`config.mk`:
```
export PLATFORM = ihp-sg13g2
export DESIGN_NAME = gcd_ctrl
export DESIGN_NICKNAME = d
export VERILOG_FILES = /design/src/rtl/gcd_ctrl.sv
export SDC_FILE = /design/constraint.sdc
export NUM_CORES = 1
export LEC_CHECK = 0
export BUFFER_PORTS_ARGS = -buffer_cell sg13g2_buf_1
export CORE_ASPECT_RATIO = 0.8
export CORE_MARGIN = 17
export CORE_UTILIZATION = 40
export DETAILED_ROUTE_END_ITERATION = 8
export GPL_ROUTABILITY_DRIVEN = 0
export SYNTH_ARGS = -nofsm -noshare
export SYNTH_HDL_FRONTEND = slang
export SYNTH_SLANG_ARGS = --single-unit
export TNS_END_PERCENT = 100
```
`constraint.sdc`:
```
create_clock -name clk -period 1.6 [get_ports clk]
set_input_delay 0.08 -clock clk [delete_from_list [all_inputs] [get_ports clk]]
set_output_delay 0.08 -clock clk [all_outputs]
set_load 0.01 [all_outputs]
```
`src/rtl/gcd_ctrl.sv`:
```
// gcd_ctrl: sequencer for a repeated-subtraction GCD datapath.
//
// Captures two operands on a start handshake. One shared subtractor then
// computes larger-minus-smaller on each edge until the operands are equal
// or one of them is zero. The block reports the GCD, the number of
// subtractions (saturating) and a one-cycle done pulse.
//
// Ports
//   clk       in   1      clock, all state changes on the rising edge
//   rst_n     in   1      synchronous reset, active low
//   start     in   1      job request, sampled only while IDLE
//   A_IN      in   WIDTH  operand A, captured with start
//   B_IN      in   WIDTH  operand B, captured with start
//   busy      out  1      high in RUN and DONE
//   done      out  1      one-cycle pulse, GCD_OUT/ITER_CNT valid
//   GCD_OUT   out  WIDTH  result, held until the next result is written
//   ITER_CNT  out  CNT_W  subtraction count, saturates at all-ones
module gcd_ctrl #(
    parameter int unsigned WIDTH = 8,
    parameter int unsigned CNT_W = 8
) (
    input  logic             clk,
    input  logic             rst_n,
    input  logic             start,
    input  logic [WIDTH-1:0] A_IN,
    input  logic [WIDTH-1:0] B_IN,
    output logic             busy,
    output logic             done,
    output logic [WIDTH-1:0] GCD_OUT,
    output logic [CNT_W-1:0] ITER_CNT
);

    typedef enum logic [1:0] {
        IDLE    = 2'b00,
        RUN     = 2'b01,
        DONE    = 2'b10,
        ILLEGAL = 2'b11
    } state_t;

    state_t state;
    state_t state_nxt;

    logic [WIDTH-1:0] reg_a;
    logic [WIDTH-1:0] reg_b;

    // Datapath status
    logic a_eq_b;
    logic a_zero;
    logic b_zero;
    logic a_gt_b;
    logic finish;

    // Shared subtractor
    logic [WIDTH-1:0] minuend;
    logic [WIDTH-1:0] subtrahend;
    logic [WIDTH-1:0] diff;

    // Control strobes from the output decoder
    logic load_ops;
    logic wr_gcd;
    logic gcd_from_b;
    logic step;

    always_comb begin
        a_eq_b = (reg_a == reg_b);
        a_zero = (reg_a == '0);
        b_zero = (reg_b == '0);
        a_gt_b = (reg_a > reg_b);
        finish = a_eq_b | a_zero | b_zero;
    end

    // The larger operand is always the minuend, so the difference never wraps.
    always_comb begin
        minuend    = a_gt_b ? reg_a : reg_b;
        subtrahend = a_gt_b ? reg_b : reg_a;
        diff       = minuend - subtrahend;
    end

    // State register
    always_ff @(posedge clk) begin
        if (!rst_n) begin
            state <= IDLE;
        end else begin
            state <= state_nxt;
        end
    end

    // Next-state logic
    always_comb begin
        state_nxt = IDLE;
        case (state)
            IDLE:    state_nxt = start  ? RUN  : IDLE;
            RUN:     state_nxt = finish ? DONE : RUN;
            DONE:    state_nxt = IDLE;
            default: state_nxt = IDLE;
        endcase
    end

    // Output / control decode
    always_comb begin
        busy       = 1'b0;
        done       = 1'b0;
        load_ops   = 1'b0;
        wr_gcd     = 1'b0;
        gcd_from_b = 1'b0;
        step       = 1'b0;
        case (state)
            IDLE: begin
                load_ops = start;
            end
            RUN: begin
                busy = 1'b1;
                // Priority: equal, A zero, B zero, then subtract.
                // (0,0) resolves through the equality branch to 0.
                if (a_eq_b) begin
                    wr_gcd = 1'b1;
                end else if (a_zero) begin
                    wr_gcd     = 1'b1;
                    gcd_from_b = 1'b1;
                end else if (b_zero) begin
                    wr_gcd = 1'b1;
                end else begin
                    step = 1'b1;
                end
            end
            DONE: begin
                busy = 1'b1;
                done = 1'b1;
            end
            default: ;
        endcase
    end

    // Operand, result and counter registers
    always_ff @(posedge clk) begin
        if (!rst_n) begin
            reg_a    <= '0;
            reg_b    <= '0;
            GCD_OUT  <= '0;
            ITER_CNT <= '0;
        end else begin
            if (load_ops) begin
                reg_a    <= A_IN;
                reg_b    <= B_IN;
                ITER_CNT <= '0;
            end
            if (wr_gcd) begin
                GCD_OUT <= gcd_from_b ? reg_b : reg_a;
            end
            if (step) begin
                if (a_gt_b) begin
                    reg_a <= diff;
                end else begin
                    reg_b <= diff;
                end
                if (ITER_CNT != '1) begin
                    ITER_CNT <= ITER_CNT + CNT_W'(1);
                end
            end
        end
    end

endmodule

```
`ihp-sg13g2_excerpts/config.mk`:
```
# Some lines of ihp-sg13g2/config.mk
# A value set with ?= is a default, which the design's own settings replace.
export DONT_USE_CELLS += \
sg13g2_lgcp_1 \
sg13g2_sighold \
sg13g2_slgcp_1 \
sg13g2_dfrbp_2
export IO_PLACER_V ?= Metal2
export IO_PLACER_H ?= Metal3
export MIN_ROUTING_LAYER    ?= Metal2
export MAX_ROUTING_LAYER    ?= Metal5
```
`ihp-sg13g2_excerpts/tech.lef`:
```
# Some lines of ihp-sg13g2/lef/sg13g2_tech.lef
LAYER Metal1
  TYPE ROUTING ;
  DIRECTION HORIZONTAL ;
  PITCH 0.42 ;
  WIDTH 0.16 ;
END Metal1
LAYER Metal2
  TYPE ROUTING ;
  DIRECTION VERTICAL ;
  PITCH 0.48 ;
  WIDTH 0.20 ;
END Metal2
LAYER Metal3
  TYPE ROUTING ;
  DIRECTION HORIZONTAL ;
  PITCH 0.42 ;
  WIDTH 0.20 ;
END Metal3
LAYER Metal4
  TYPE ROUTING ;
  DIRECTION VERTICAL ;
  PITCH 0.48 ;
  WIDTH 0.20 ;
END Metal4
LAYER Metal5
  TYPE ROUTING ;
  DIRECTION HORIZONTAL ;
  PITCH 0.42 ;
  WIDTH 0.20 ;
END Metal5
# Some lines of ihp-sg13g2/lef/sg13g2_stdcell.lef
SITE CoreSite
  CLASS CORE ;
  SIZE 0.48 BY 3.78 ;
END CoreSite
```
`ihp-sg13g2_excerpts/setRC.tcl`:
```
# Some lines of ihp-sg13g2/setRC.tcl
# kohm/um and pF/um, for estimates until the routed wires are extracted.
set_layer_rc -layer Metal2 -resistance 2.53519E-03 -capacitance 1.69121E-04
set_layer_rc -layer Metal3 -resistance 1.54329E-03 -capacitance 1.82832E-04
set_layer_rc -layer Metal4 -resistance 6.31424E-04 -capacitance 1.66454E-04
set_layer_rc -layer Metal5 -resistance 6.84051E-04 -capacitance 8.57431E-05
set_wire_rc -signal -resistance 2.07259E-03 -capacitance 1.73072E-04
set_wire_rc -clock -resistance 2.48603E-03 -capacitance 1.44812E-04
```
`ihp-sg13g2_excerpts/cells.lib`:
```
/* Excerpt of the cell library that the flow read, with its values unchanged. Cells: for some kinds
   of gate, the type with the most total area after synthesis of the first run. It also covers part
   of the worst setup path after layout of the first run. Delay tables are given for some arcs of
   that path, cut to the rows and columns near its slews and loads. Where several tables fit an
   arc's edges, the slowest sets its delay; tables that set no delay on this path are left out. The
   other tables are samples, cut to their first index points. Everything else is left out. */
/* ihp-sg13g2/lib/sg13g2_stdcell_typ_1p20V_25C.lib */
library (sg13g2_stdcell_typ_1p20V_25C) {
  delay_model : table_lookup;
  capacitive_load_unit (1,pf);
  leakage_power_unit : "1pW";
  time_unit : "1ns";
  voltage_unit : "1V";
  nom_temperature : 25;
  nom_voltage : 1.2;
  operating_conditions (sg13g2_stdcell_typ_1p20V_25C) {
    process : 1;
    temperature : 25;
    voltage : 1.2;
  }
  lu_table_template (TIMING_DELAY_7x7ds1) {
    variable_1 : input_net_transition;
    variable_2 : total_output_net_capacitance;
  }
  power_lut_template (passive_POWER_7x1ds1) {
    variable_1 : input_transition_time;
  }
  cell (sg13g2_a21oi_1) {
    area : 9.072;
    cell_leakage_power : 114.477;
    pin (Y) {
      direction : "output";
      function : "!((A1*A2)+B1)";
      timing () {
        related_pin : "B1";
        timing_sense : negative_unate;
        timing_type : combinational;
        when : "(A1 * !A2)";
        cell_rise (TIMING_DELAY_7x7ds1) {
          index_1 ("0.0966, 0.174");
          index_2 ("0.001, 0.0234, 0.039");
          values ( \
            "0.0714742, 0.213119, 0.303945", \
            "0.0880628, 0.246723, 0.338496" \
          );
        }
      }
    }
    pin (A1) {
      direction : "input";
      capacitance : 0.00301392;
    }
    pin (A2) {
      direction : "input";
      capacitance : 0.00304949;
    }
    pin (B1) {
      direction : "input";
      capacitance : 0.00287829;
    }
  }
  cell (sg13g2_buf_2) {
    area : 9.072;
    pin (X) {
      direction : "output";
      function : "A";
      timing () {
        related_pin : "A";
        timing_sense : positive_unate;
        timing_type : combinational;
        cell_rise (TIMING_DELAY_7x7ds1) {
          index_1 ("0.0186, 0.0966");
          index_2 ("0.001, 0.0468");
          values ( \
            "0.0560683, 0.126202", \
            "0.0935084, 0.164723" \
          );
        }
      }
    }
    pin (A) {
      direction : "input";
      capacitance : 0.00261926;
    }
  }
  cell (sg13g2_dfrbpq_1) {
    area : 48.9888;
    cell_leakage_power : 510.516;
    pin (Q) {
      direction : "output";
      function : "IQ";
    }
    pin (CLK) {
      direction : "input";
      capacitance : 0.00276968;
      internal_power () {
        rise_power (passive_POWER_7x1ds1) {
          index_1 ("0.0186, 0.0966, 0.174");
          values ( \
            "0.0110468, 0.0106605, 0.0106869" \
          );
        }
      }
    }
    pin (D) {
      direction : "input";
      capacitance : 0.00141962;
    }
    pin (RESET_B) {
      direction : "input";
      capacitance : 0.00508666;
    }
    ff (IQ,IQN) {
      clear : "RESET_B'";
      clocked_on : "CLK";
      next_state : "D";
    }
  }
  cell (sg13g2_dfrbpq_2) {
    area : 50.8032;
    pin (Q) {
      direction : "output";
      function : "IQ";
      timing () {
        related_pin : "CLK";
        timing_sense : non_unate;
        timing_type : rising_edge;
        cell_rise (TIMING_DELAY_7x7ds1) {
          index_1 ("0.0186, 0.0966, 0.174");
          index_2 ("0.001, 0.0468");
          values ( \
            "0.167479, 0.239245", \
            "0.205028, 0.276785", \
            "0.230715, 0.302456" \
          );
        }
      }
    }
    pin (CLK) {
      direction : "input";
      capacitance : 0.00277906;
    }
    pin (D) {
      direction : "input";
      capacitance : 0.00142328;
    }
    pin (RESET_B) {
      direction : "input";
      capacitance : 0.00513072;
    }
    ff (IQ,IQN) {
      clear : "RESET_B'";
      clocked_on : "CLK";
      next_state : "D";
    }
  }
  cell (sg13g2_mux2_2) {
    area : 19.9584;
    pin (X) {
      direction : "output";
      function : "(!S*A0)+(S*A1)";
      timing () {
        related_pin : "S";
        timing_sense : positive_unate;
        timing_type : combinational;
        when : "(!A0 * A1)";
        cell_fall (TIMING_DELAY_7x7ds1) {
          index_1 ("0.0186, 0.0966");
          index_2 ("0.001, 0.0468, 0.078");
          values ( \
            "0.129359, 0.208098, 0.245825", \
            "0.16078, 0.239513, 0.277549" \
          );
        }
      }
    }
    pin (A0) {
      direction : "input";
      capacitance : 0.00277208;
    }
    pin (A1) {
      direction : "input";
      capacitance : 0.00287527;
    }
    pin (S) {
      direction : "input";
      capacitance : 0.00504218;
    }
  }
  cell (sg13g2_nand3_1) {
    area : 9.072;
    pin (Y) {
      direction : "output";
      function : "!(A*B*C)";
      timing () {
        related_pin : "B";
        timing_sense : negative_unate;
        timing_type : combinational;
        cell_rise (TIMING_DELAY_7x7ds1) {
          index_1 ("0.0186, 0.0966");
          index_2 ("0.001, 0.0234");
          values ( \
            "0.0295372, 0.0930953", \
            "0.057047, 0.136423" \
          );
        }
      }
    }
    pin (A) {
      direction : "input";
      capacitance : 0.00287977;
    }
    pin (B) {
      direction : "input";
      capacitance : 0.00300949;
    }
    pin (C) {
      direction : "input";
      capacitance : 0.00297917;
    }
  }
  cell (sg13g2_o21ai_1) {
    area : 9.072;
    cell_leakage_power : 126.64;
    pin (Y) {
      direction : "output";
      function : "!((A1+A2)*B1)";
      timing () {
        related_pin : "A2";
        timing_sense : negative_unate;
        timing_type : combinational;
        cell_rise (TIMING_DELAY_7x7ds1) {
          index_1 ("0.0186, 0.0966");
          index_2 ("0.001, 0.0234, 0.039");
          values ( \
            "0.0584838, 0.216364, 0.323736", \
            "0.0878974, 0.251992, 0.359716" \
          );
        }
      }
    }
    pin (A1) {
      direction : "input";
      capacitance : 0.00337155;
    }
    pin (A2) {
      direction : "input";
      capacitance : 0.0033406;
    }
    pin (B1) {
      direction : "input";
      capacitance : 0.00320963;
    }
  }
  cell (sg13g2_or3_1) {
    area : 12.7008;
    pin (X) {
      direction : "output";
      function : "(A+B+C)";
      timing () {
        related_pin : "B";
        timing_sense : positive_unate;
        timing_type : combinational;
        cell_fall (TIMING_DELAY_7x7ds1) {
          index_1 ("0.0186, 0.0966");
          index_2 ("0.001, 0.0234, 0.039");
          values ( \
            "0.128107, 0.203094, 0.240933", \
            "0.156272, 0.231527, 0.269774" \
          );
        }
      }
    }
    pin (A) {
      direction : "input";
      capacitance : 0.00259423;
    }
    pin (B) {
      direction : "input";
      capacitance : 0.00252763;
    }
    pin (C) {
      direction : "input";
      capacitance : 0.00240308;
    }
  }
  cell (sg13g2_xnor2_1) {
    area : 14.5152;
    cell_leakage_power : 194.767;
    pin (Y) {
      direction : "output";
      function : "!(A^B)";
    }
    pin (A) {
      direction : "input";
      capacitance : 0.00562179;
    }
    pin (B) {
      direction : "input";
      capacitance : 0.00508831;
    }
  }
}
```
### Yosys cells after proc, flatten, opt, wreduce, memory -nomap -nowiden

Cells that the tools add are included.
Widths: inputs -> output; s select.

| cells by class | value |
|---|---|
| muxes and demuxes | 29 |
| bitwise gates (word level) | 2 |
| $lt $le $gt $ge | 1 |
| reductions and logical operators | 4 |
| $add $sub $neg | 2 |
| equality and inequality tests | 4 |

Operators by type and width:

| cell | number |
|---|---|
| $mux 8 | 12 |
| $logic_not 8->1 | 2 |
| $mux 1 | 15 |
| $add 8x1->8 const B | 1 |
| $eq 8x8->1 | 1 |
| $gt 8x8->1 | 1 |
| $ne 8x8->1 const B | 1 |
| $sub 8x8->8 | 1 |
| $pmux 2 s2 | 1 |
| $eq 2x1->1 const B | 1 |
| $eq 2x2->1 const B | 1 |
| $logic_not 2->1 | 1 |
| $mux 2 | 1 |
| $or 1x1->1 | 2 |
| $reduce_or 2->1 | 1 |

| word-level totals | value |
|---|---|
| output and inout bits | 18 |
| word-level logic and storage cells | 47 |
| bits in registers | 34 |

### Logic depth before layout (Yosys ltp)

Gate-level depths: netlist of the first run.

| depth | value |
|---|---|
| depth after elaboration | 6 |
| gate-level depth with buffers | 11 |
| mapped depth without buffers | 9 |

### Worst setup path after synthesis of the first run

No wires, ideal clock.

| path | value |
|---|---|
| kind | register -> register |
| start point | reg reg_b[4] |
| end point | reg reg_a[6] |
| stages on the path, launching flop included | 10 |
| setup slack | 0.051 ns |
| data arrival time | 1.427 ns |
| data required time | 1.477 ns |
| cells stage by stage | dfrbpq_1 > xnor2_1 > nand4_1 > a21o_1 > a21oi_2 > a221oi_1 > mux2_2 > o21ai_1 > and4_1 > nor3_2 |

| between the ends | value |
|---|---|
| cells in the longest elaborated chain, start to end | 6 |
| elaborated cells between the ends (all ways) | 12 |
| those cells by class | add/sub: 1; order compare: 1; eq/ne: 1; mux: 8; reduce/logical: 1 |

RTL lines:

| what | RTL line | source |
|---|---|---|
| start: declaration | 44 | `logic [WIDTH-1:0] reg_b;` |
| start signal: assignment | 154 | `reg_b <= diff;` |
| parallel branches: the longest is 5 deep, another holds $gt 8x8->1 | -- |  |
| $mux 8 (*) | 150 | `if (step) begin` |
| end signal: assignment | 152 | `reg_a <= diff;` |
| end: declaration | 43 | `logic [WIDTH-1:0] reg_a;` |

Every way passes the cells marked *.
A chain may end at the register's enable or synchronous reset.

### Worst setup path after layout of the first run

| path | value |
|---|---|
| start point | reg reg_a[6] |
| end point | reg reg_b[6] |

| between the ends | value |
|---|---|
| cells in the longest elaborated chain, start to end | 5 |
| elaborated cells between the ends (all ways) | 11 |
| those cells by class | add/sub: 1; order compare: 1; eq/ne: 1; mux: 7; reduce/logical: 1 |

RTL lines:

| what | RTL line | source |
|---|---|---|
| $gt 8x8->1 or $logic_not 8->1 (tied branches) | 68, 66 |  |
| $mux 8 (tied with other cells) | 74 | `minuend = a_gt_b ? reg_a : reg_b;` |
| $sub 8x8->8 or $mux 1 (tied branches) | 76, 115 |  |
| $mux 8 or $mux 1 (tied branches) | 151, 107 |  |
| $mux 8 (*) | 150 |  |

Mark *: on every way between the ends. The rest lies on a longest branch, timed or not.

### Cells and area after synthesis of the first run, for the excerpt's cell types

Instances and area:

| library cell | number | area of all instances (µm²) |
|---|---|---|
| dfrbpq_1 | 34 | 1665.6 |
| a21oi_1 | 46 | 417.3 |
| o21ai_1 | 34 | 308.4 |
| xnor2_1 | 16 | 232.2 |
| nand3_1 | 8 | 72.6 |
| buf_2 | 3 | 27.2 |
| or3_1 | 2 | 25.4 |
| mux2_2 | 1 | 20.0 |
| types not in the excerpt (26) | 179 | 1727.0 |
| all cells | 323 | 4495.8 |

### Cell delays on the worst setup path of the routed design of the first run

Extracted parasitics: loads include the wires, and delays are computed at the effective capacitance, not at the whole load.

| launch | value |
|---|---|
| kind | register -> register |
| clock arrival at the launching flip-flop | 0.2340 ns |

Arc by arc:

| library cell | pins | edge in and out | wire delay to the input (ns) | slew at the input (ns) | load capacitance (pF) | arc delay (ns) | arrival at the output (ns) |
|---|---|---|---|---|---|---|---|
| dfrbpq_2 | CLK -> Q | rise -> rise | 0.0000 | 0.0478 | 0.0170 | 0.2065 | 0.4405 |
| nand2b_2 | A_N -> Y | rise -> rise | 0.0004 | 0.0473 | 0.0136 | 0.1012 | 0.5421 |
| buf_2 | A -> X | rise -> rise | 0.0001 | 0.0448 | 0.0120 | 0.0855 | 0.6277 |
| buf_1 | A -> X | rise -> rise | 0.0003 | 0.0360 | 0.0053 | 0.0697 | 0.6977 |
| nand4_1 | A -> Y | rise -> fall | 0.0000 | 0.0314 | 0.0082 | 0.1196 | 0.8173 |
| a21oi_1 | B1 -> Y | fall -> rise | 0.0001 | 0.1280 | 0.0082 | 0.1256 | 0.9430 |
| a21oi_2 | B1 -> Y | rise -> fall | 0.0001 | 0.1051 | 0.0086 | 0.0543 | 0.9974 |
| or3_1 | B -> X | fall -> fall | 0.0001 | 0.0519 | 0.0098 | 0.1694 | 1.1669 |
| mux2_2 | S -> X | fall -> fall | 0.0001 | 0.0532 | 0.0321 | 0.1963 | 1.3633 |
| buf_1 | A -> X | fall -> fall | 0.0006 | 0.0823 | 0.0036 | 0.0861 | 1.4501 |
| o21ai_1 | A2 -> Y | fall -> rise | 0.0000 | 0.0235 | 0.0094 | 0.1194 | 1.5696 |
| buf_1 | A -> X | rise -> rise | 0.0001 | 0.1251 | 0.0044 | 0.1007 | 1.6704 |
| nand3_1 | A -> Y | rise -> fall | 0.0000 | 0.0315 | 0.0040 | 0.0667 | 1.7371 |
| nand3_1 | B -> Y | fall -> rise | 0.0000 | 0.0650 | 0.0026 | 0.0512 | 1.7884 |

| at the end point | value |
|---|---|
| data arrival time | 1.7884 ns |
| data required time | 1.7168 ns |
| setup slack | -0.0716 ns |

==> metrics.yaml, run 1 <==
sta:
  skew_ns: 0.01014
  setup_viol: 5
  drv_fanout: 0
  holdWs_ns: 0.05640
  timing.final.crit_share_pct: 104.5
  post-route-min-period_ns: 1.672
  max_freq_mhz: 598.2
  drv_slew: 0
  postLayoutSetupSlackWorst_ns: -0.07160
  rsz0062_at_grt: "true"
  hold_violations: 0
  relSlewSlack_pct: 91.10
  fin_tns_setup_ns: -0.2336
  worstMarginPinSlew_ns: 0.2231
clock_network:
  cts_buffers: 9
  cts_buffer_depth: 2
  clock_sinks: 34
  clock_latency_ns: 0.23
  path_clk_slew_ns: 0.05
  cts_max_level: 3
  tritoncts: "done"
  root_buffer: "buf_4"
die:
  core_um2: 10710
  well_tap_count: 0
  fp-row-count: 24
  die_h_um: 128.8
  die-area_um2: 19650
  io_pins: 37
  start_util_pct: 41.97
  fp.dieW_um: 152.5
synthesis:
  synth_top_area_share_pct: 37.05
  ys_ff_latch: 34
  yosysMostFrequentCell: "a21oi_1"
  synthCells: 323
  ys_warn_count: 1
  ys_top_cells_by_count: "a21oi_1, dfrbpq_1, o21ai_1, nand2_1, nor2_1"
  yosysTopAreaCell: "dfrbpq_1"
  seq_area_frac_synth_pct: 37.05
  synth_area_um2: 4496
  syn_area_per_cell_um2: 13.92
  netlist_top_cells_area: "dfrbpq_1, a21oi_1, o21ai_1"
  synth_ff_type: "dfrbpq_1"
  ys_types: 34
routing:
  via_per_inst: 5.568
  vias: 2812
  top_layer: "Metal5"
  ant_nets: 0
  dr_wl_metal3_mm: 4.850
  drt_first_pass_iters: 4
  first_iter_violations: 158
  metal4_length_um: 351
  routed_wl_mm: 10.74
  drcViolationCount: 0
  post_drt_wl_per_cell_um: 21.27
  wl_metal2_mm: 5.492
grt:
  grt_max_degree: 9
  grt.total_usage_pct: 7.515
  grt_antenna_before_repair: 0
  grt_pass1_vias: 2785
  grt_pass1_wl_mm: 16.68
  grt_overflow_total: 0
critical_path:
  r2r_start: "reg_a[6]$_SDFF_PN0_"
  required_ns: 1.72
  worstRegToRegCells: 13
  timing.critical_path.arrival_ns: 1.79
  cp-start-kind: "register"
  cp-end-kind: "register"
  path_class: "register to register"
  worstPathMaxFanout: 6
  r2r_slack_ns: -0.07
  timing.rr.end: "reg_b[6]$_SDFF_PN0_"
power:
  power-per-cell-area_nw_per_um2: 663.4
  leakage_nw: 311.0
  total_power_w: 0.004030
  ir_drop_mv: 6.665
min_path:
  hold_depth: 3
  worstHoldPathType: "primary input to register"
  hold_path.startpoint: "B_IN[5]"
  worstHoldEndpoint: "reg_b[5]$_SDFF_PN0_"
status:
  status: "finished with violations"
  violations: "setup timing"
finish:
  multi_input_area_um2: 2685
  regArea_um2: 1684
  post-route-util_pct: 56.71
  nNetsFinal: 520
  fillers: 648
  drive_gt1_share_pct: 15.64
  antenna_cells: 0
  syn_to_final_growth_pct: 35.11
  finalNonFillerCells: 505
placed_design:
  port_buffers: 36
  post-dp-hpwl_mm: 8.032
  placedCellCount: 448
flow_run:
  maxCapViolations: 0
## per-layer routing
| metal | global-route usage (%) | vias up |
|---|---|---|
| Metal1 | - | 1489 |
| Metal2 | 18.17 | 1240 |
| Metal3 | 12.67 | 78 |
| Metal4 | 0 | 5 |
| Metal5 | 0 | - |
## metrics by stage
step	area [um2]	setup slack [ns]
3_5_place_dp	5349	-0.1303
5_1_grt	6075	-0.1478
2_1_floorplan	4736	0.05090
4_1_cts	5741	0.002922
3_3_place_gp	5349	-0.1174
6_report	6075	-0.07160
## what timing repair did
action / in CTS / in global routing
setup endpoints to repair: 20 / 23
resized for setup: 13 / 49
hold buffers: 0 / 0
setup buffers: 27 / 17
hold endpoints to repair: 0 / 0
pin swaps: 12 / 29
## placed cells by master, fill, tap and decap left out, types with 4 or more instances in the layout
| cell type | count |
|---|---|
| buf_1 | 132 |
| a21oi_1 | 37 |
| tiehi | 34 |
| o21ai_1 | 34 |
| nand2_1 | 26 |
| dfrbpq_1 | 24 |
| nor2_1 | 22 |
| xnor2_1 | 16 |
| inv_1 | 16 |
| buf_2 | 15 |
| a21oi_2 | 12 |
| buf_4 | 11 |
| nand2b_1 | 10 |
| dfrbpq_2 | 10 |
| nor2b_1 | 9 |
| and2_1 | 9 |
| a22oi_1 | 8 |
| nand3_1 | 8 |
| nor2_2 | 7 |
| nand4_1 | 6 |
| a21o_1 | 6 |
| nor4_1 | 5 |
| mux2_1 | 5 |
| buf_8 | 5 |
| nand2b_2 | 4 |
| a221oi_1 | 4 |
| nor3_1 | 4 |
| nor3_2 | 4 |
| nand2_2 | 4 |
## logic make-up after synthesis
family / Yosys count / share of synthesized area [%]
other: 1 / 0.1614
flip-flops: 34 / 37.05
AND/OR/NAND/NOR: 134 / 26.88
XOR/XNOR: 16 / 5.166
multiplexers: 6 / 2.462
buffers and inverters: 30 / 5.973
AO/OA/AOI/OAI: 102 / 22.31
## where the power goes
part           internal [W]  total, W  switching [W]
sequential          0.00138   0.00147      0.0000910
clock              0.000217  0.000442       0.000224
combinational       0.00102   0.00212        0.00110
## sequential cells by signal, indices dropped and copies added (netlist names)
signal    flops
reg_b         8
state         2
reg_a         8
ITER_CNT      8
GCD_OUT       8
## cell type report
cell class	instances	area share (%)
multi-input combinational	258	44.21
sequential	34	27.72
timing repair buffer	154	20.43
tie	34	4.062
clock buffer	9	2.151
inverter	10	0.8961
clock inverter	6	0.5376
## critical path, stage by stage (launching register included)
cell	delay, ns
dfrbpq_2	0.21
nand2b_2	0.10
buf_2	0.09
buf_1	0.07
nand4_1	0.12
a21oi_1	0.13
a21oi_2	0.05
or3_1	0.17
mux2_2	0.20
buf_1	0.09
o21ai_1	0.12
buf_1	0.10
nand3_1	0.07
nand3_1	0.05
## worst max-delay path by stage
stage	start	endpoint	cells after the start
after floorplan	reg_b[4]$_SDFF_PN0_	reg_a[6]$_SDFF_PN0_	9
after global placement	reg_a[6]$_SDFF_PN0_	reg_a[5]$_SDFF_PN0_	9
after detailed placement	reg_a[6]$_SDFF_PN0_	reg_a[5]$_SDFF_PN0_	9
after CTS	reg_a[0]$_SDFF_PN0_	reg_a[6]$_SDFF_PN0_	10
after global routing	reg_b[1]$_SDFF_PN0_	reg_b[5]$_SDFF_PN0_	10
final	reg_a[6]$_SDFF_PN0_	reg_b[6]$_SDFF_PN0_	13
Note: power is estimated with default switching activity, not from simulation.
==> inputs of run 2 (changes only) <==
Settings changed: GPL_TIMING_DRIVEN set to 0.
Clock period 1.6 ns to 2.14 ns, I/O delays scaled along.
==> metrics.yaml, run 2 (synthesis gave the netlist of run 1 again) <==
grt:
  grt_antenna_before_repair: 0  # unchanged
  grt_pass1_vias: 2571  # was 2785
  grt_pass1_wl_mm: 15.77  # was 16.68 mm
  grt_max_degree: 9  # unchanged
  grt.total_usage_pct: 7.238  # was 7.515%
  grt_overflow_total: 0  # unchanged
sta:
  drv_slew: 0  # unchanged
  drv_fanout: 0  # unchanged
  setup_viol: 0  # was 5
  hold_violations: 0  # unchanged
  post-route-min-period_ns: 1.999  # was 1.672 ns
  relSlewSlack_pct: 85.69  # was 91.10%
  skew_ns: 0.01195  # was 0.01014 ns
  worstMarginPinSlew_ns: 0.3587  # was 0.2231 ns
  max_freq_mhz: 500.3  # was 598.2 MHz
  timing.final.crit_share_pct: 93.40  # was 104.5%
finish:
  final_cell_mix: "buf_1, a21oi_1, dfrbpq_1, tiehi, o21ai_1"  # was buf_1, a21oi_1, tiehi, o21ai_1, nand2_1
  layout_commonest_cell: "buf_1"  # unchanged
  fillers: 668  # was 648
  syn_to_final_growth_pct: 17.72  # was 35.11%
  drive_gt1_share_pct: 7.075  # was 15.64%
  multi_input_area_um2: 2558  # was 2685 um2
  antenna_cells: 0  # unchanged
  fin_area_um2: 5293  # was 6075 um2
  regArea_um2: 1666  # was 1684 um2
  nNetsFinal: 439  # was 520
placed_design:
  post-dp-hpwl_mm: 7.716  # was 8.032 mm
  dpl_cell_area_um2: 5106  # was 5349 um2
  port_buffers: 35  # was 36
power:
  power-per-cell-area_nw_per_um2: 480.0  # was 663.4 nW/um2
  total_power_w: 0.002540  # was 0.004030 W
  ir_drop_mv: 5.369  # was 6.665 mV
  leakage_nw: 354.5  # was 311.0 nW
die:
  die_h_um: 128.8  # unchanged
  io_pins: 37  # unchanged
  fp.dieW_um: 152.5  # unchanged
  well_tap_count: 0  # unchanged
  die-area_um2: 19650  # unchanged
  start_util_pct: 41.97  # unchanged
  fp-row-count: 24  # unchanged
  core_um2: 10710  # unchanged
routing:
  metal4_length_um: 243  # was 351 um
  post_drt_wl_per_cell_um: 23.37  # was 21.27 um
  drcViolationCount: 0  # unchanged
  ant_nets: 0  # unchanged
  vias: 2488  # was 2812
  drt_first_pass_iters: 4  # unchanged
  dr_wl_metal3_mm: 4.727  # was 4.850 mm
  wl_metal2_mm: 4.939  # was 5.492 mm
  via_per_inst: 5.868  # was 5.568
  first_iter_violations: 157  # was 158
  routed_wl_mm: 9.910  # was 10.74 mm
critical_path:
  required_ns: 2.24  # was 1.72 ns
  path_class: "register to register"  # unchanged
  timing.critical_path.arrival_ns: 2.10  # was 1.79 ns
  worstPathMaxFanout: 8  # was 6
  cp-end-kind: "register"  # unchanged
  cp-start-kind: "register"  # unchanged
clock_network:
  path_clk_slew_ns: 0.05  # about the same
  clock_sinks: 34  # unchanged
  cts_buffer_depth: 2  # unchanged
  tritoncts: "done"  # unchanged
  clock_latency_ns: 0.24  # was 0.23 ns
  root_buffer: "buf_4"  # unchanged
  cts_buffers: 9  # unchanged
  cts_max_level: 3  # unchanged
min_path:
  worstHoldPathType: "primary input to register"  # unchanged
status:
  status: "completed"  # was finished with violations
flow_run:
  maxCapViolations: 0  # unchanged
## run 2: changes by cell type in the layout (fill, tap and decap cells not counted), sizes merged
cell and change:
buf -81
## run 2: final cells by class
cell class	instances	share of cell area [%]
clock inverters	6	0.6171
clock buffers	9	2.468
plain buffers	20	4.045
inverters	10	1.028
multi-input cells	258	48.34
repair buffers	53	7.371
flip-flops and latches	34	31.47
tie cells	34	4.662
## run 2: what timing repair did
| item | in CTS | in global routing |
|---|---|---|
| hold buffers | 0 | 0 |
| resized for setup | 0 | 3 |
| endpoints found under the setup margin | 0 | 20 |
| setup buffers | 0 | 2 |
## run 2: worst max-delay path, stage by stage (launching register included)
cell and delay (ns):
dfrbpq_1 0.20, buf_8 0.08, buf_1 0.17, nor2b_1 0.18, nand3b_1 0.15, nand4_1 0.14
a22oi_1 0.15, nor3_2 0.10, nor2_1 0.18, buf_1 0.18, buf_2 0.17, a22oi_1 0.08
a21oi_1 0.08
## run 2: metal layers
layer	part of all wire (%)	vias to the layer above	GRT usage, %
Metal2	50	1129	17.46
Metal5	0	-	0
Metal1	-	1323	-
Metal3	48	36	12.09
Metal4	2.5	0	0.1959
## run 2: report_power, final
group / internal [W] / switching (W) / total (W)
Sequential: 0.00102 / 0.0000764 / 0.00110
Combinational: 0.000459 / 0.000651 / 0.00111
Clock: 0.000162 / 0.000168 / 0.000330
## run 2: stage by stage
step / hold slack [ns] / std cells / TNS (ns) / worst slack (ns) / utilization, %
CTS: 0.06801 / 422 / 0 / 0.07883 / 49.19
global route: 0.05889 / 424 / -0.01254 / -0.01254 / 49.41
global placement: 0.2994 / 391 / 0 / 0.3595 / 46.58
finish: 0.07633 / 424 / 0 / 0.1413 / 49.41
floorplan: 0.2501 / 356 / 0 / 0.5909 / -
detailed placement: 0.3077 / 407 / 0 / 0.09279 / 47.66
## run 2: worst paths after layout
path,startpoint,endpoint,slack [ns],cells past startpoint
setup / recovery,reg_b[5]$_SDFF_PN0_,reg_b[0]$_SDFF_PN0_,0.14,12
hold / removal,B_IN[5],reg_b[5]$_SDFF_PN0_,0.08,3
setup reg to reg,reg_b[5]$_SDFF_PN0_,reg_b[0]$_SDFF_PN0_,0.14,12
hold reg to reg,state[1]$_SDFF_PN0_,state[0]$_SDFF_PN0_,0.32,1
==> inputs of run 3 (changes only) <==
Settings changed: CORE_MARGIN 17 to 20.
==> metrics.yaml, run 3 (synthesis gave the netlist of run 1 again) <==
sta:
  skew_ns: 0.009809  # was 0.01195 ns
  drv_fanout: 0  # unchanged
  rsz0062_at_grt: "false"
  timing.final.crit_share_pct: 93.90  # was 93.40%
  drv_slew: 0  # unchanged
  worstMarginPinSlew_ns: 0.3418  # was 0.3587 ns
  relSlewSlack_pct: 86.37  # was 85.69%
  setup_viol: 0  # unchanged
  fin_tns_setup_ns: 0  # unchanged
  hold_violations: 0  # unchanged
  post-route-min-period_ns: 2.009  # was 1.999 ns
  holdWs_ns: 0.07691  # was 0.07633 ns
  max_freq_mhz: 497.7  # was 500.3 MHz
power:
  switching_share_pct: 35.43  # was 35.23%
  power_frac_seq_pct: 43.2  # was 43.3%
  p_clk_share_pct: 13.3  # was 13.0%
  comb_power_share_pct: 43.6  # was 43.7%
  internal_power_w: 0.001645  # about the same
  power-per-cell-area_nw_per_um2: 481.1  # was 480.0 nW/um2
  switchingPower_w: 0.0009030  # was 0.0008949 W
  leakage_nw: 353.4  # was 354.5 nW
  ir_drop_mv: 5.352  # was 5.369 mV
routing:
  ant_nets: 0  # unchanged
  drcViolationCount: 0  # unchanged
  first_iter_violations: 197  # was 157
  routed_wl_mm: 10.30  # was 9.910 mm
  drt_first_pass_iters: 4  # unchanged
  vias: 2505  # was 2488
  post_drt_wl_per_cell_um: 24.23  # was 23.37 um
  via_per_inst: 5.894  # was 5.868
finish:
  regArea_um2: 1666  # unchanged
  drive_gt1_share_pct: 6.824  # was 7.075%
  syn_to_final_growth_pct: 17.84  # was 17.72%
  multi_input_area_um2: 2558  # unchanged
  fillers: 661  # was 668
  finalNonFillerCells: 425  # was 424
  fin_area_um2: 5298  # was 5293 um2
  layout_commonest_cell: "buf_1"  # unchanged
  final_cell_mix: "buf_1, a21oi_1, dfrbpq_1, tiehi, o21ai_1"  # unchanged
  nNetsFinal: 440  # was 439
  antenna_cells: 0  # unchanged
min_path:
  worstHoldPathType: "primary input to register"  # unchanged
critical_path:
  r2r_start: "reg_b[5]$_SDFF_PN0_"  # unchanged
  worstPathMaxFanout: 8  # unchanged
  worstRegToRegCells: 12  # unchanged
  cp_slowest_cell: "nand3b_1"  # was dfrbpq_1
  crit_end: "reg_a[6]$_SDFF_PN0_"  # was reg_b[0]$_SDFF_PN0_
  r2r_slack_ns: 0.13  # was 0.14 ns
  cp_common_cell: "buf_2"
  crit_chain: "buf_8 > buf_1 > nor2b_1 > nand3b_1 > nand3_1 > a21oi_1 > or3_1 > nor2_1 > buf_2 > buf_2 > o21ai_1 > nor3_2"  # was buf_8 > buf_1 > nor2b_1 > nand3b_1 > nand4_1 > a22oi_1 > nor3_2 > nor2_1 > buf_1 > buf_2 > a22oi_1 > a21oi_1
  path_class: "register to register"  # unchanged
  cp-start-kind: "register"  # unchanged
  slowest_delay_ns: 0.22  # was 0.20 ns
  timing.critical_path.arrival_ns: 2.11  # was 2.10 ns
  timing.rr.end: "reg_a[6]$_SDFF_PN0_"  # was reg_b[0]$_SDFF_PN0_
  cp-end-kind: "register"  # unchanged
  required_ns: 2.24  # about the same
  critPathLaunch: "reg_b[5]$_SDFF_PN0_"  # unchanged
die:
  core_um2: 10710  # unchanged
  fp.dieW_um: 158.5  # was 152.5 um
  io_pins: 37  # unchanged
  die-area_um2: 21370  # was 19650 um2
  well_tap_count: 0  # unchanged
  fp-row-count: 24  # unchanged
  die_h_um: 134.8  # was 128.8 um
  start_util_pct: 41.97  # unchanged
clock_network:
  clock_sinks: 34  # unchanged
  root_buffer: "buf_4"  # unchanged
  path_clk_slew_ns: 0.05  # about the same
  cts_buffers: 9  # unchanged
  holdBufCountCts: 0  # unchanged
  clock_latency_ns: 0.24  # about the same
  cts_buffer_depth: 2  # unchanged
  tritoncts: "done"  # unchanged
  cts_max_level: 3  # unchanged
placed_design:
  dpl_cell_area_um2: 5106  # unchanged
  port_buffers: 35  # unchanged
  placedCellCount: 407  # unchanged
  post-dp-hpwl_mm: 7.973  # was 7.716 mm
status:
  status: "completed"  # unchanged
flow_run:
  maxCapViolations: 0  # unchanged
grt:
  grt.total_usage_pct: 6.748  # was 7.238%
  grt_pass1_wl_mm: 16.29  # was 15.77 mm
  grt_antenna_before_repair: 0  # unchanged
  grt_max_degree: 9  # unchanged
  grt_overflow_total: 0  # unchanged
  grt_pass1_vias: 2651  # was 2571
==> run 3: how the worst min path moves through the flow <==
stage                                   start                   to  depth (start not counted)
after detailed placement  state[1]$_SDFF_PN0_  state[0]$_SDFF_PN0_                          1
after floorplan                       B_IN[5]  reg_b[5]$_SDFF_PN0_                          2
after CTS                             B_IN[5]  reg_b[5]$_SDFF_PN0_                          3
after global routing                  B_IN[5]  reg_b[5]$_SDFF_PN0_                          3
final                                 B_IN[5]  reg_b[5]$_SDFF_PN0_                          3
after global placement    state[1]$_SDFF_PN0_  state[0]$_SDFF_PN0_                          1
==> run 3: through the flow <==
stage                     power, W  utilization (%)  setup WS, ns
after global placement    0.002144            46.58        0.3583
after floorplan           0.001910                -        0.5909
after global routing      0.002704            49.46     0.0008340
final                     0.002549            49.46        0.1306
after detailed placement  0.002188            47.66       0.05989
after CTS                 0.002531            49.19       0.03533
==> run 3: metal layers <==
layer / GRT usage (%) / wire length [um] / up-vias
Metal1: - / - / 1328
Metal2: 16.48 / 5224 / 1141
Metal3: 11.23 / 4912 / 36
Metal4: 0 / 161 / 0
Metal5: 0 / 0 / -
==> run 3: layout make-up <==
cell class                      count  share of cell area [%]
Tie cell                           34                   4.658
Multi-Input combinational cell    258                   48.29
Timing Repair Buffer               54                   7.466
Buffer                             20                   4.041
Inverter                           10                   1.027
Clock buffer                        9                   2.466
Clock inverter                      6                  0.6164
Sequential cell                    34                   31.44
==> run 3: what timing repair did <==
action,4_1_cts,5_1_grt
resized for setup,0,3
setup buffers,0,3
setup endpoints to repair,0,20
==> run 3: power by group through the flow <==
stage	Combinational, W	Sequential (W)	Clock (W)
floorplan	0.000811	0.00110	0
detailed placement	0.00108	0.00111	0
CTS	0.00109	0.00110	0.000345
global placement	0.00104	0.00111	0
finish	0.00111	0.00110	0.000338
global route	0.00122	0.00111	0.000370
==> run 3: worst max-delay path, delay by kind of cell, from the launching register on <==
kind,cells,cell delay [ns]
compound gates,2,0.22
simple gates,6,0.93
buf+inv,4,0.55
flops,1,0.19
